File: src/rtl/sar_sequencer_if.sv
// Control/result bundle between the SAR sequencer and its wrapper/analog macro.
// The master side drives control and the comparator decision; the slave side is the sequencer.
interface sar_sequencer_if #(
  parameter int N_BITS = 8
);
  logic              en;
  logic              start;
  logic              cont;
  logic              cmp;
  logic              sample;
  logic [N_BITS-1:0] dac;
  logic [N_BITS-1:0] dout;
  logic              done;
  logic              busy;

  modport master (
    output en, start, cont, cmp,
    input  sample, dac, dout, done, busy
  );

  modport slave (
    input  en, start, cont, cmp,
    output sample, dac, dout, done, busy
  );
endinterface

File: src/rtl/sar_sequencer.sv
// SAR ADC sequencer: sample window, MSB-first bit trials on the CDAC, one-cycle done strobe.
// state     | meaning
// S_IDLE    | waiting for en & start; sample/dac low
// S_SAMPLE  | sample switch closed for T_SAMPLE cycles
// S_CONVERT | bit trials, each held T_SETTLE cycles, cmp read on the last edge
// S_DONE    | one cycle: dout/done published, cont decides SAMPLE or IDLE
module sar_sequencer #(
  parameter int N_BITS   = 8,
  parameter int T_SAMPLE = 4,
  parameter int T_SETTLE = 1
) (
  input  logic            clk,
  input  logic            rst,
  sar_sequencer_if.slave  bus
);

  localparam int T_MAX = (T_SAMPLE > T_SETTLE) ? T_SAMPLE : T_SETTLE;
  localparam int TW    = (T_MAX > 1) ? $clog2(T_MAX) : 1;
  localparam int IW    = $clog2(N_BITS);

  localparam logic [TW-1:0]     SAMPLE_LOAD = TW'(T_SAMPLE - 1);
  localparam logic [TW-1:0]     SETTLE_LOAD = TW'(T_SETTLE - 1);
  localparam logic [IW-1:0]     MSB_IDX     = IW'(N_BITS - 1);
  localparam logic [N_BITS-1:0] MSB_CODE    = {1'b1, {(N_BITS-1){1'b0}}};

  typedef enum logic [1:0] {S_IDLE, S_SAMPLE, S_CONVERT, S_DONE} state_t;

  state_t            state;
  logic [TW-1:0]     timer;
  logic [IW-1:0]     idx;
  logic              sample_q;
  logic              done_q;
  logic              busy_q;
  logic [N_BITS-1:0] dac_q;
  logic [N_BITS-1:0] dout_q;
  logic [N_BITS-1:0] kept;
  logic [N_BITS-1:0] next_trial;

  // The trial register doubles as the partial result: bits above idx are decided,
  // bit idx is the bit under trial, bits below are still zero.
  always_comb begin
    kept      = dac_q;
    kept[idx] = bus.cmp;
    next_trial = kept;
    if (idx != '0) next_trial[idx - IW'(1)] = 1'b1;
  end

  always_ff @(posedge clk) begin
    if (rst) begin
      state    <= S_IDLE;
      timer    <= '0;
      idx      <= '0;
      sample_q <= 1'b0;
      dac_q    <= '0;
      dout_q   <= '0;
      done_q   <= 1'b0;
      busy_q   <= 1'b0;
    end else if (!bus.en) begin
      // dout deliberately untouched: an aborted conversion never publishes.
      state    <= S_IDLE;
      timer    <= '0;
      idx      <= '0;
      sample_q <= 1'b0;
      dac_q    <= '0;
      done_q   <= 1'b0;
      busy_q   <= 1'b0;
    end else begin
      done_q <= 1'b0;
      case (state)
        S_IDLE: begin
          if (bus.start) begin
            state    <= S_SAMPLE;
            sample_q <= 1'b1;
            busy_q   <= 1'b1;
            timer    <= SAMPLE_LOAD;
            dac_q    <= '0;
          end
        end
        S_SAMPLE: begin
          if (timer == '0) begin
            state    <= S_CONVERT;
            sample_q <= 1'b0;
            dac_q    <= MSB_CODE;
            idx      <= MSB_IDX;
            timer    <= SETTLE_LOAD;
          end else begin
            timer <= timer - TW'(1);
          end
        end
        S_CONVERT: begin
          if (timer == '0) begin
            if (idx == '0) begin
              state  <= S_DONE;
              dac_q  <= kept;
              dout_q <= kept;
              done_q <= 1'b1;
            end else begin
              dac_q <= next_trial;
              idx   <= idx - IW'(1);
              timer <= SETTLE_LOAD;
            end
          end else begin
            timer <= timer - TW'(1);
          end
        end
        S_DONE: begin
          if (bus.cont) begin
            state    <= S_SAMPLE;
            sample_q <= 1'b1;
            timer    <= SAMPLE_LOAD;
            dac_q    <= '0;
          end else begin
            state  <= S_IDLE;
            dac_q  <= '0;
            busy_q <= 1'b0;
          end
        end
        default: begin
          state    <= S_IDLE;
          sample_q <= 1'b0;
          dac_q    <= '0;
          busy_q   <= 1'b0;
        end
      endcase
    end
  end

  assign bus.sample = sample_q;
  assign bus.dac    = dac_q;
  assign bus.dout   = dout_q;
  assign bus.done   = done_q;
  assign bus.busy   = busy_q;

endmodule

File: src/flat_wrapper.sv
// flat-port wrapper written by rule: the top's interface ports become plain ports
module sar_sequencer_flat 
#(
  parameter int N_BITS   = 8,
  parameter int T_SAMPLE = 4,
  parameter int T_SETTLE = 1
)
  (clk, rst, bus_en, bus_start, bus_cont, bus_cmp, bus_sample, bus_dac, bus_dout, bus_done, bus_busy);
  sar_sequencer_if #(.N_BITS(N_BITS)) bus_i ();
  input  logic clk;
  input  logic rst;
  input wire logic [$bits(bus_i.en)-1:0] bus_en;
  input wire logic [$bits(bus_i.start)-1:0] bus_start;
  input wire logic [$bits(bus_i.cont)-1:0] bus_cont;
  input wire logic [$bits(bus_i.cmp)-1:0] bus_cmp;
  output wire logic [$bits(bus_i.sample)-1:0] bus_sample;
  output wire logic [$bits(bus_i.dac)-1:0] bus_dac;
  output wire logic [$bits(bus_i.dout)-1:0] bus_dout;
  output wire logic [$bits(bus_i.done)-1:0] bus_done;
  output wire logic [$bits(bus_i.busy)-1:0] bus_busy;
  assign bus_i.en = bus_en;
  assign bus_i.start = bus_start;
  assign bus_i.cont = bus_cont;
  assign bus_i.cmp = bus_cmp;
  assign bus_sample = bus_i.sample;
  assign bus_dac = bus_i.dac;
  assign bus_dout = bus_i.dout;
  assign bus_done = bus_i.done;
  assign bus_busy = bus_i.busy;
  sar_sequencer #(.N_BITS(N_BITS), .T_SAMPLE(T_SAMPLE), .T_SETTLE(T_SETTLE)) u_core (.clk(clk), .rst(rst), .bus(bus_i));
endmodule
File: config.mk
export PLATFORM = asap7
export DESIGN_NAME = sar_sequencer_flat
export DESIGN_NICKNAME = d
export VERILOG_FILES = /design/src/rtl/sar_sequencer_if.sv /design/src/rtl/sar_sequencer.sv /design/src/flat_wrapper.sv
export SDC_FILE = /design/constraint.sdc
export NUM_CORES = 1
export LEC_CHECK = 0
export ABC_AREA = 1
export ABC_CLOCK_PERIOD_IN_PS = 220
export BUFFER_PORTS_ARGS = -buffer_cell BUFx2_ASAP7_75t_R
export CORE_ASPECT_RATIO = 0.6
export CORE_UTILIZATION = 30
export CORNER = TC
export CTS_BUF_LIST = BUFx8_ASAP7_75t_R
export DETAILED_ROUTE_END_ITERATION = 16
export GPL_ROUTABILITY_DRIVEN = 1
export PLACE_DENSITY_LB_ADDON = 0.3
export REMOVE_ABC_BUFFERS = 1
export SETUP_SLACK_MARGIN = 20.0
export SYNTH_ARGS = -nofsm -noshare
export SYNTH_HDL_FRONTEND = slang
export SYNTH_SLANG_ARGS = --single-unit
export TNS_END_PERCENT = 30
File: constraint.sdc
# times in ps, capacitances in fF
create_clock -name clk -period 220 [get_ports clk]
set_input_delay 33 -clock clk [delete_from_list [all_inputs] [get_ports clk]]
set_output_delay 33 -clock clk [all_outputs]
set_load 10 [all_outputs]
# After elaboration in Yosys (flattened, before gate mapping)
# Index checks and enable logic that the tools add are counted.
dict set report totals {
  elab_cells 81
  regBits 26
  n_memories 0
  ram_bits 0
  latch_bits 0
  mem_bits_ro 0
}
dict set report op_classes {
  n_eq_ne 11
  div 0
  reduce_logical 18
  n_addsub 2
  bitwise_logic 4
  shifts 0
  mux 34
  n_lt_le_gt_ge 4
  n_mul 0
}
# operator n
set ops {}
lappend ops {{8-bit two-way mux} 5}
lappend ops {{8-bit case mux with 4 select lines} 1}
lappend ops {{2-bit two-way mux} 9}
lappend ops {{2-bit case mux with 4 select lines} 2}
lappend ops {{4-bit AND reduction} 4}
lappend ops {{3-bit two-way mux} 3}
lappend ops {{3-bit AND reduction} 3}
lappend ops {{8-bit bitwise mux} 1}
lappend ops {{3-bit by 4-bit < comparator with 1-bit output, second input constant} 2}
lappend ops {{1-bit two-way mux} 8}
lappend ops {{2-bit inequality test, second input constant} 4}
lappend ops {{8-bit bitwise OR} 1}
lappend ops {{1-bit demux with 3-bit select} 2}
lappend ops {{3-bit by 1-bit greater-or-equal comparator with 1-bit output, second input constant} 2}
lappend ops {{2-bit by 1-bit inequality test with 1-bit output, second input constant} 3}
lappend ops {{3-bit case mux with 2 select lines} 1}
lappend ops {{3-bit nonzero test} 2}
lappend ops {{2-bit equality test, second input constant} 2}
lappend ops {{2-bit logical NOT} 2}
lappend ops {{2-bit nonzero test} 2}
lappend ops {{4-bit OR reduction} 1}
lappend ops {{3-bit logical NOT} 1}
lappend ops {{3-bit inequality test, second input constant} 1}
lappend ops {{1-bit NOT} 3}
lappend ops {{other kinds (7)} 8}

# Longest topological paths before layout
# Gate-level depths: netlist of run 1.
dict set report depth {
  word_depth 10
  ltp_mapped 7
  depth_no_buf 7
}

# Worst setup path before layout of run 1
# OpenSTA, ideal clock, no wires.
dict set report synth_timing {
  path_type {register -> register}
  start {register u_core.timer[1]}
  end {register u_core.dout_q[0], in the netlist u_core.bus.dout[0]}
  setup_ps 20.4
  n_path_buf 1
  path_slack_ps -16.0
  path_stages_with_launch 7
  required_time_ps 199.6
  t_arrival_ps 215.6
  cell_sequence {DFFHQNx1 -> NAND2x2 -> NOR2x2 -> NAND3x2 -> BUFx12f -> OAI21x1 -> NOR2x2}
}
dict set report synth_between {
  elab_chain_cells 2
}
# item line_no
set synth_rtl {}
lappend synth_rtl {{from (decl)} sar_sequencer.sv:29} ;# logic [TW-1:0] timer;
lappend synth_rtl {{from (signal assigned)} sar_sequencer.sv:87} ;# timer <= timer - TW'(1);
lappend synth_rtl {{from (signal assigned)} sar_sequencer.sv:103} ;# timer <= timer - TW'(1);
lappend synth_rtl {{2-bit logical NOT} sar_sequencer.sv:91} ;# if (timer == '0) begin
lappend synth_rtl {{4-bit AND reduction (no source line)} -}
lappend synth_rtl {{to (signal assigned)} sar_sequencer.sv:95} ;# dout_q <= kept;
lappend synth_rtl {{to (decl)} sar_sequencer.sv:35} ;# logic [N_BITS-1:0] dout_q;
# Every way passes these cells.
# A chain may end at the register's enable or synchronous reset.

# Worst setup path after layout of run 1
dict set report layout_timing {
  start {register u_core.idx[0]}
  end {register u_core.dout_q[1], in the netlist u_core.bus.dout[1]}
}
dict set report layout_between {
  elab_chain_cells 5
  word_cells_on_any_way 8
}
# item line_no
set layout_rtl {}
lappend layout_rtl {{from (decl)} sar_sequencer.sv:30} ;# logic [IW-1:0] idx;
lappend layout_rtl {{from (signal assigned)} sar_sequencer.sv:99} ;# idx <= idx - IW'(1);
lappend layout_rtl {{3-bit by 4-bit < comparator with 1-bit output (not written as such) / 3-bit by 1-bit greater-or-equal comparator with 1-bit output (equally long branches)} sar_sequencer.sv:43} ;# kept[idx] = bus.cmp;
lappend layout_rtl {{1-bit logical AND (not written as such)} sar_sequencer.sv:43}
lappend layout_rtl {{1-bit two-way mux (not written as such)} sar_sequencer.sv:43}
lappend layout_rtl {{1-bit demux with 3-bit select} sar_sequencer.sv:43}
lappend layout_rtl {{8-bit bitwise mux} sar_sequencer.sv:43}
# Several ways; a longest one is shown, not always the timed one.

==> impl_metrics.tcl, run 1 <==
set metrics [dict create \
    route.m3.wl_um 173 \
    pin_count 25 \
    hp-class "primary input to flop" \
    period_minus_slack_ps 210 \
    die_area_um2 126 \
    clk_latency_ps 47 \
    dr.pass1.iters 2 \
    ant_nets 0 \
    endpoint_kind "flop" \
    slowest_delay_ps 76 \
    critical-path-top-delay-family "simple AND/OR/NAND/NOR gates" \
    cp_cell_sequence "NAND2x2, NOR2x2, NAND3x2, BUFx6f, AND2x2, NOR2x2" \
    p_int_mw 0.231 \
    place_inst 294 \
    switchingPower_mw 0.0912 \
    gp_congestion 0.495 \
    drt_first_iter_violations 5 \
    tightest_slew_ps 56.5 \
    wl_um 451 \
    grt_overflow_total 0 \
    fmax_mhz 4760 \
    ys_top_cells_by_count "OAI21x1, DFFHQNx1, INVx1" \
    status "completed" \
    synth-seq-cells 26 \
    clk_pin_slew_worst_paths_ps 19 \
    yosys_warnings 1 \
    synth_cells 200 \
    finClkSkew_ps 2.16 \
    wl_m2_um 235 \
    coreArea_um2 82.6 \
    cap_violations 0 \
    powerDensity_mw_per_mm2 10300 \
    cts_buffers 3 \
    cpMostUsedCell "NOR2x2" \
    max_slew_margin_pct 82.4 \
    worst_setup_path_start_kind "flop" \
    fp.dieW_um 13.8 \
    nNetsFinal 257 \
    wl_per_cell_um 1.49 \
    drive_gt1_share_pct 40.0 \
    finalCritPeriodShare_pct 95.4 \
    hpwlAfterDp_um 370 \
    syn_area_um2 25.2 \
    drcViolationCount 0 \
    critPathSlowestCell "DFFHQNx2" \
    clk_path_buf_depth 2 \
    vias 1728 \
    area_growth_pct 23.8 \
    clockPowerShare_pct 33.5 \
    crit_path_max_fanout 10 \
    crit_arrival_ps 255 \
    cts_tree "built" \
    regToRegSetupSlack_ps 10 \
    fin_cells 302 \
    htree_num_levels 1 \
    finalMaxSlewViolations 0 \
    postLayoutCellArea_um2 31.2 \
    ys_top_cells_by_area "DFFHQNx1, OAI21x1, AOI21x1" \
    path_buf_inv 1 \
    viasPerCell 5.72 \
    synth-seq-area-share_pct 30.1 \
    detailed_place.area_um2 29.9 \
    finalHoldViolCount 0 \
    pwr-share-comb_pct 20.9 \
    grt_pass1_vias 1632 \
    synth_top_area_share_pct 30.1 \
    grt_usage_pct 4.92 \
    yosysTopAreaCell "DFFHQNx1" \
    grt_max_degree 15 \
    start_util_pct 30.5 \
    ys_types 22 \
    cts-root-buf "BUFx8" \
    cp.required_ps 265 \
    grt_first_pass_wirelength_um 779 \
    port_buffers 24 \
    rsz0062_at_grt "yes" \
    path_class "flop to flop" \
    wl_m4_um 32 \
    num_antenna_cells 0 \
    synth.most_common_cell "OAI21x1" \
    clkSinkCount 26 \
    synthFlopType "DFFHQNx1" \
    pwr-share-seq_pct 45.6 \
    syn_avg_cell_area_um2 0.126 \
    vdd_drop_max_uv 3260 \
    row_count 26 \
    filler_cell_count 419 \
    p_leak_nw 31.2 \
    p_sw_share_pct 28.3 \
    die_h_um 9.10 \
    async_reset_ff_share_pct 0 \
    finalSetupViolCount 0 \
]
==> what timing repair did <==
action | in CTS | in global routing
hold endpoints to repair | 1 | 0
gates resized for setup | 4 | 3
setup buffers | 3 | 0
setup endpoints to repair | 22 | 28
hold buffers | 1 | 0
pin swaps | 4 | 2
==> path summary, 6_finish.rpt <==
path | cells after the start | from | end
max reg2reg | 6 | u_core.idx[0] | u_core.bus.dout[1]
min | 3 | rst | u_core.bus.done
max | 6 | u_core.idx[0] | u_core.bus.dout[1]
min reg2reg | 2 | u_core.bus.sample | u_core.bus.sample
==> layer usage <==
layer	up-vias	track usage, %	share of wire (%)
M1	725	-	-
M2	938	13.1	52
M3	50	7.55	38
M4	15	2.52	7.1
M5	0	0.776	2.2
M6	0	0	0
M7	-	0	0
==> power by group through the flow <==
stage	Sequential, mW	Clock, mW	Combinational [mW]
6_report	0.147	0.108	0.0674
5_1_grt	0.147	0.116	0.0707
4_1_cts	0.147	0.111	0.0668
3_5_place_dp	0.152	0	0.0655
3_3_place_gp	0.152	0	0.0655
2_1_floorplan	0.154	0	0.0434
==> worst min-delay path, cell delays in order <==
cell and delay, ps:
BUFx2 13, BUFx2 18, NOR2x1 10
==> cells by family (layout without fill, tap and decap cells) <==
group | count (synthesis) | after routing | share of synthesized area, %
AO/OA/AOI/OAI | 54 | 54 | 24.2
AND/OR/NAND/NOR | 78 | 78 | 34.2
flip-flops | 26 | 26 | 30.1
buffers and inverters | 41 | 91 | 10.9
XOR/XNOR | 1 | 1 | 0.636
==> state kept, by name (all words and copies together), names as in the netlist <==
register           flops
u_core.bus.busy        1
u_core.bus.sample      1
u_core.state           2
u_core.bus.dout        8
u_core.timer           2
u_core.bus.dac         8
u_core.bus.done        1
u_core.idx             3
==> final cells by class <==
| class | count | area (um^2) | share of cell area (%) |
|---|---|---|---|
| multi-input cells | 133 | 15.1 | 48.2 |
| well taps | 52 | 1.52 | 4.86 |
| clock buffers | 4 | 0.700 | 2.24 |
| flip-flops and latches | 26 | 7.60 | 24.3 |
| repair buffers | 55 | 4.83 | 15.5 |
| inverters | 32 | 1.52 | 4.86 |
==> cell usage in the layout (no fill, tap or decap) <==
master    synthesis  final
INVx2             6      6
INVx1            26     25
OA21x2            2      2
NAND2x1          22     21
AOI21x1          18     18
DFFHQNx1         26     25
BUFx8             0      4
BUFx3             1     23
BUFx4f            0      1
NOR2x2           10     12
NAND3x1          10     10
INVx3             0      1
NOR2x1           16     14
AO21x1            6      6
OAI21x1          28     28
AND2x2           11     11
BUFx2             3     25
OR3x1             1      1
BUFx6f            3      6
XOR2x2            1      1
NAND3x2           1      1
AND3x1            2      2
AND2x4            1      1
DFFHQNx2          0      1
NAND2x2           4      5
==> metrics by stage <==
| stage | utilization (%) | setup TNS, ps | setup WS (ps) | hold slack [ps] | power [mW] |
|---|---|---|---|---|---|
| 3_5_place_dp | 36.2 | 0 | 1.35 | 50.9 | 0.218 |
| 6_report | 37.8 | 0 | 10.1 | 14.3 | 0.322 |
| 5_1_grt | 37.8 | 0 | 2.00 | 14.5 | 0.333 |
| 4_1_cts | 37.6 | 0 | 11.2 | 13.7 | 0.325 |
| 2_1_floorplan | - | -1183 | -84.2 | 30.4 | 0.198 |
| 3_3_place_gp | 36.2 | 0 | 2.94 | 51.7 | 0.218 |
No activity file was read; power rests on OpenSTA's default activity.
==> inputs of run 2 (changes only) <==
--- a/config.mk
+++ b/config.mk
@@ -8,7 +8,6 @@
 export ABC_AREA = 1
 export ABC_CLOCK_PERIOD_IN_PS = 220
 export BUFFER_PORTS_ARGS = -buffer_cell BUFx2_ASAP7_75t_R
-export CORE_ASPECT_RATIO = 0.6
 export CORE_UTILIZATION = 30
 export CORNER = TC
 export CTS_BUF_LIST = BUFx8_ASAP7_75t_R
@@ -16,7 +15,6 @@
 export GPL_ROUTABILITY_DRIVEN = 1
 export PLACE_DENSITY_LB_ADDON = 0.3
 export REMOVE_ABC_BUFFERS = 1
-export SETUP_SLACK_MARGIN = 20.0
 export SYNTH_ARGS = -nofsm -noshare
 export SYNTH_HDL_FRONTEND = slang
 export SYNTH_SLANG_ARGS = --single-unit
==> run 2 against run 1 <==
  * Critical path depth unchanged
  * Wire length shrank 3.5%
  * Fmax is 1.0% lower
  * Via count down 4.1%
  * Sequential cell count is the same
  * Count of clock-buffer cells in the layout decreased by 1
  * Utilization rose by 0.26 points
  * Worst setup slack got worse by 2.2 ps
  * Largest cell class unchanged
==> impl_metrics.tcl, run 2 (synthesis gave the netlist of run 1 again) <==
set metrics [dict create \
    status "completed" \
    clkSinkCount 26 \
    pin_count 25 \
    cp.required_ps 254 \
    fp.dieW_um 11.2 \
    powerDensity_mw_per_mm2 9800 \
    worst_setup_path_start_kind "flop" \
    gp_congestion 0.536 \
    nNetsFinal 254 \
    layout_commonest_cell "OAI21x1" \
    finalMaxSlewViolations 0 \
    hp-class "primary input to flop" \
    hp-start "rst" \
    hpwlAfterDp_um 352 \
    cts_tree "built" \
    area_growth_pct 22.6 \
    rr_endpoint "u_core.timer[0]" \
    p_total_mw 0.303 \
    final_util_pct 38.0 \
    wl_um 435 \
    grt_pass1_vias 1655 \
    grt_max_degree 14 \
    regToRegSetupSlack_ps 8 \
    most-common-layout-cells "OAI21x1, INVx1, BUFx2, DFFHQNx1" \
    finalCritPeriodShare_pct 96.4 \
    hold_depth 3 \
    drcViolationCount 0 \
    fin_cells 312 \
    cap_violations 0 \
    wl_per_cell_um 1.39 \
    rsz0062_at_grt "yes" \
    whs_ps 15.1 \
    p_leak_nw 30.0 \
    max_slew_margin_pct 80.5 \
    place_inst 306 \
    finClkSkew_ps 1.88 \
    path_class "flop to flop" \
    clk_pin_slew_worst_paths_ps 18 \
    final.setup.tns_ps 0 \
    fmax_mhz 4720 \
    rr_startpoint "u_core.state[0]" \
    clk_path_buf_depth 2 \
    clk_latency_ps 47 \
    tightest_slew_ps 62.5 \
    htree_num_levels 1 \
    die_area_um2 125 \
    vias 1658 \
    coreArea_um2 81.3 \
    ant_nets 0 \
    drive_gt1_share_pct 37.8 \
    grt_first_pass_wirelength_um 748 \
    r2r_cells 6 \
    worstSetupStartpoint "u_core.state[0]" \
    port_buffers 24 \
    drt_first_iter_violations 33 \
    start_util_pct 31.0 \
    grt_overflow_total 0 \
    holdPathEnd "u_core.bus.done" \
    viasPerCell 5.31 \
    cts-root-buf "BUFx8" \
    finalHoldViolCount 0 \
    row_count 33 \
    vdd_drop_max_uv 2290 \
    num_antenna_cells 0 \
    cts_buffers 3 \
    endpoint_kind "flop" \
    dr.pass1.iters 3 \
    die_h_um 11.2 \
    finalSetupViolCount 0 \
    grt_usage_pct 4.68 \
    period_minus_slack_ps 212 \
    crit_arrival_ps 246 \
    crit_path_max_fanout 5 \
]
[run 2: area by class of cell]
| cell class | count | area [um^2] |
|---|---|---|
| Multi-Input combinational cell | 133 | 14.9 |
| Sequential cell | 26 | 7.60 |
| Inverter | 32 | 1.52 |
| Fill cell | 437 | 50.4 |
| Tap cell | 66 | 1.92 |
| Timing Repair Buffer | 52 | 4.48 |
| Clock buffer | 3 | 0.525 |
[run 2: repair_timing]
action	in CTS	in global routing
hold buffers	1	0
hold endpoints to repair	1	0
setup endpoints to repair	0	13
gates resized for setup	0	3
setup buffers	0	2
[run 2: routing by layer]
metal	track usage (%)	wire length, um	vias to the layer above
M1	-	-	718
M2	9.90	179	880
M3	9.52	217	42
M4	1.53	20	18
M5	1.79	18	0
M6	0	0	0
M7	0	0	-
[run 2: stage by stage]
stage	area, um^2	worst slack, ps
detailed placement	30.1	-2.29
floorplan	24.0	-84.2
CTS	30.7	0.361
finish	30.9	7.92
global placement	30.1	-0.136
global route	30.9	-0.974
[run 2: worst max path at each step]
stage                                    end  depth (start not counted)
final                        u_core.timer[0]                          6
after CTS                  u_core.bus.dac[1]                          7
after detailed placement   u_core.bus.dac[2]                          6
after global routing         u_core.timer[0]                          6
after floorplan           u_core.bus.dout[0]                          5
after global placement     u_core.bus.dac[2]                          6
[run 2: critical path, stage by stage (launching register included)]
cell and delay, ps:
DFFHQNx1 65, BUFx6f 26, NAND2x1 10, NOR2x1 20
NOR2x1 32, AO21x1 32, AOI21x1 12
[run 2: where the power goes]
part           total [mW]  switching, mW  internal, mW
combinational      0.0645         0.0410        0.0235
sequential          0.147        0.00285         0.144
clock              0.0916         0.0447        0.0469
==> inputs of run 3 (changes only) <==
--- a/config.mk
+++ b/config.mk
@@ -8,6 +8,7 @@
 export ABC_AREA = 1
 export ABC_CLOCK_PERIOD_IN_PS = 220
 export BUFFER_PORTS_ARGS = -buffer_cell BUFx2_ASAP7_75t_R
+export CORE_ASPECT_RATIO = 1.2
 export CORE_UTILIZATION = 30
 export CORNER = TC
 export CTS_BUF_LIST = BUFx8_ASAP7_75t_R
==> run 3 against run 2 <==
  * Register-to-register slack worse by 3 ps
  * Critical endpoint is now u_core.bus.dac[3]
  * Clock power up 4.1%
  * Sequential power is essentially flat
  * Critical path type unchanged
  * Clock skew rose by 0.88 ps
  * Design area increased by 3.6%
  * Count of clock-buffer cells in the layout stayed put
  * Combinational power is 4.5% higher
  * First-iteration DRC count is 12% lower
  * Sequential share of layout area decreased by 0.91 points
  * Sequential cell count stayed put
  * Power increased by 2.2%
  * Worst setup slack got worse by 3.4 ps
==> impl_metrics.tcl, run 3 (synthesis gave the netlist of run 1 again) <==
set metrics [dict create \
    cap_violations 0 \
    grt_overflow_total 0 \
    clk_path_buf_depth 2 \
    grt_max_degree 16 \
    wl_um 429 \
    dr.pass1.iters 2 \
    worst_setup_path_start_kind "flop" \
    ant_nets 0 \
    crit_arrival_ps 258 \
    clockPowerShare_pct 30.8 \
    p_leak_nw 31.6 \
    rsz0062_at_grt "yes" \
    powerDensity_mw_per_mm2 9670 \
    filler_cell_count 417 \
    tightest_slew_ps 60.0 \
    viasPerCell 5.16 \
    endpoint_kind "flop" \
    vdd_drop_max_uv 2660 \
    drt_first_iter_violations 29 \
    rr_startpoint "u_core.state[0]" \
    p_int_mw 0.218 \
    clkSinkCount 26 \
    switchingPower_mw 0.0920 \
    regToRegSetupSlack_ps 5 \
    p_sw_share_pct 29.7 \
    pin_count 25 \
    worstSetupStartpoint "u_core.state[0]" \
    pwr-share-comb_pct 21.8 \
    finClkSkew_ps 2.76 \
    fmax_mhz 4640 \
    period_minus_slack_ps 215 \
    hold_depth 3 \
    clk_latency_ps 47 \
    num_antenna_cells 0 \
    pwr-share-seq_pct 47.5 \
    dpl_worst_slack_ps -5.74 \
    cts_tree "built" \
    whs_ps 14.0 \
    nNetsFinal 261 \
    finalWorstSetupSlack_ps 4.51 \
    final.setup.tns_ps 0 \
    clk_pin_slew_worst_paths_ps 20 \
    max_slew_margin_pct 81.2 \
    die_h_um 12.0 \
    layout_commonest_cell "BUFx3" \
    finalMaxSlewViolations 0 \
    coreArea_um2 80.8 \
    start_util_pct 31.2 \
    vias 1682 \
    cp.required_ps 262 \
    finalHoldViolCount 0 \
    port_buffers 24 \
    area_growth_pct 27.1 \
    cts_buffers 3 \
    grt_first_pass_wirelength_um 734 \
    drcViolationCount 0 \
    finalCritPeriodShare_pct 98.0 \
    row_count 36 \
    die_area_um2 125 \
    drive_gt1_share_pct 40.9 \
    finalSetupViolCount 0 \
    cts-root-buf "BUFx8" \
    most-common-layout-cells "BUFx3, OAI21x1, INVx1, DFFHQNx1, BUFx2" \
    hpwlAfterDp_um 349 \
    r2r_cells 7 \
    grt_usage_pct 4.43 \
    status "completed" \
    cp-endpoint "u_core.bus.dac[3]" \
    path_class "flop to flop" \
    grt_pass1_vias 1660 \
    fp.dieW_um 10.4 \
    hp-class "primary input to flop" \
    wl_per_cell_um 1.32 \
    gp_congestion 0.531 \
    crit_path_max_fanout 8 \
    rr_endpoint "u_core.bus.dac[3]" \
    htree_num_levels 1 \
]
==> run 3: changes by cell type in the layout (fill, tap and decap cells not counted), sizes merged <==
| cell | before | now |
|---|---|---|
| BUF | 55 | 62 |
| INV | 32 | 33 |
==> run 3: worst min path at each step <==
stage,startpoint,to,slack [ps]
2_1_floorplan,rst,u_core.bus.done,30
3_3_place_gp,rst,u_core.bus.done,51
3_5_place_dp,rst,u_core.bus.done,51
4_1_cts,rst,u_core.bus.done,14
5_1_grt,rst,u_core.bus.done,15
6_report,rst,u_core.bus.done,14
==> run 3: layer usage <==
| metal | routed length [um] | GRT usage, % |
|---|---|---|
| M6 | 0 | 0 |
| M5 | 16 | 1.84 |
| M4 | 9 | 0.609 |
| M7 | 0 | 0 |
| M3 | 225 | 9.63 |
| M2 | 178 | 9.28 |
==> run 3: metrics by stage <==
step / cell area [um^2] / util (%) / std cells / total power [mW]
6_report: 32.0 / 39.6 / 326 / 0.310
3_5_place_dp: 30.6 / 37.8 / 316 / 0.217
2_1_floorplan: 24.0 / - / 191 / 0.198
4_1_cts: 31.3 / 38.8 / 322 / 0.311
3_3_place_gp: 30.6 / 37.8 / 316 / 0.217
5_1_grt: 32.0 / 39.6 / 326 / 0.319
==> run 3: cell type report <==
type | instances | area [um^2] | area share [%]
Multi-Input combinational cell | 133 | 15.2 | 47.4
Sequential cell | 26 | 7.58 | 23.7
Tap cell | 72 | 2.10 | 6.55
Clock buffer | 3 | 0.525 | 1.64
Inverter | 32 | 1.50 | 4.69
Timing Repair Buffer | 59 | 5.09 | 15.9
Clock inverter | 1 | 0.0729 | 0.227
==> run 3: worst max-delay path, cell delays in order (launching register included) <==
cell and delay, ps:
DFFHQNx1 72, BUFx6f 30, NAND2x2 11, NOR2x2 16, AOI21x1 22, INVx3 24, NAND2x2 19, AOI21x1 11
==> run 3: power by group through the flow <==
stage | Clock [mW] | Sequential [mW] | Combinational [mW]
floorplan | 0 | 0.154 | 0.0434
global placement | 0 | 0.152 | 0.0642
detailed placement | 0 | 0.152 | 0.0643
CTS | 0.0980 | 0.147 | 0.0658
global route | 0.102 | 0.147 | 0.0707
finish | 0.0954 | 0.147 | 0.0674
==> run 3: repair_timing <==
| item | CTS | global route |
|---|---|---|
| resized for setup | 1 | 8 |
| cloned | 0 | 1 |
| pin swaps | 1 | 6 |
| hold buffers | 1 | 0 |
| setup buffers | 1 | 3 |
| setup endpoints to repair | 15 | 20 |
| endpoints found under the hold margin | 1 | 0 |
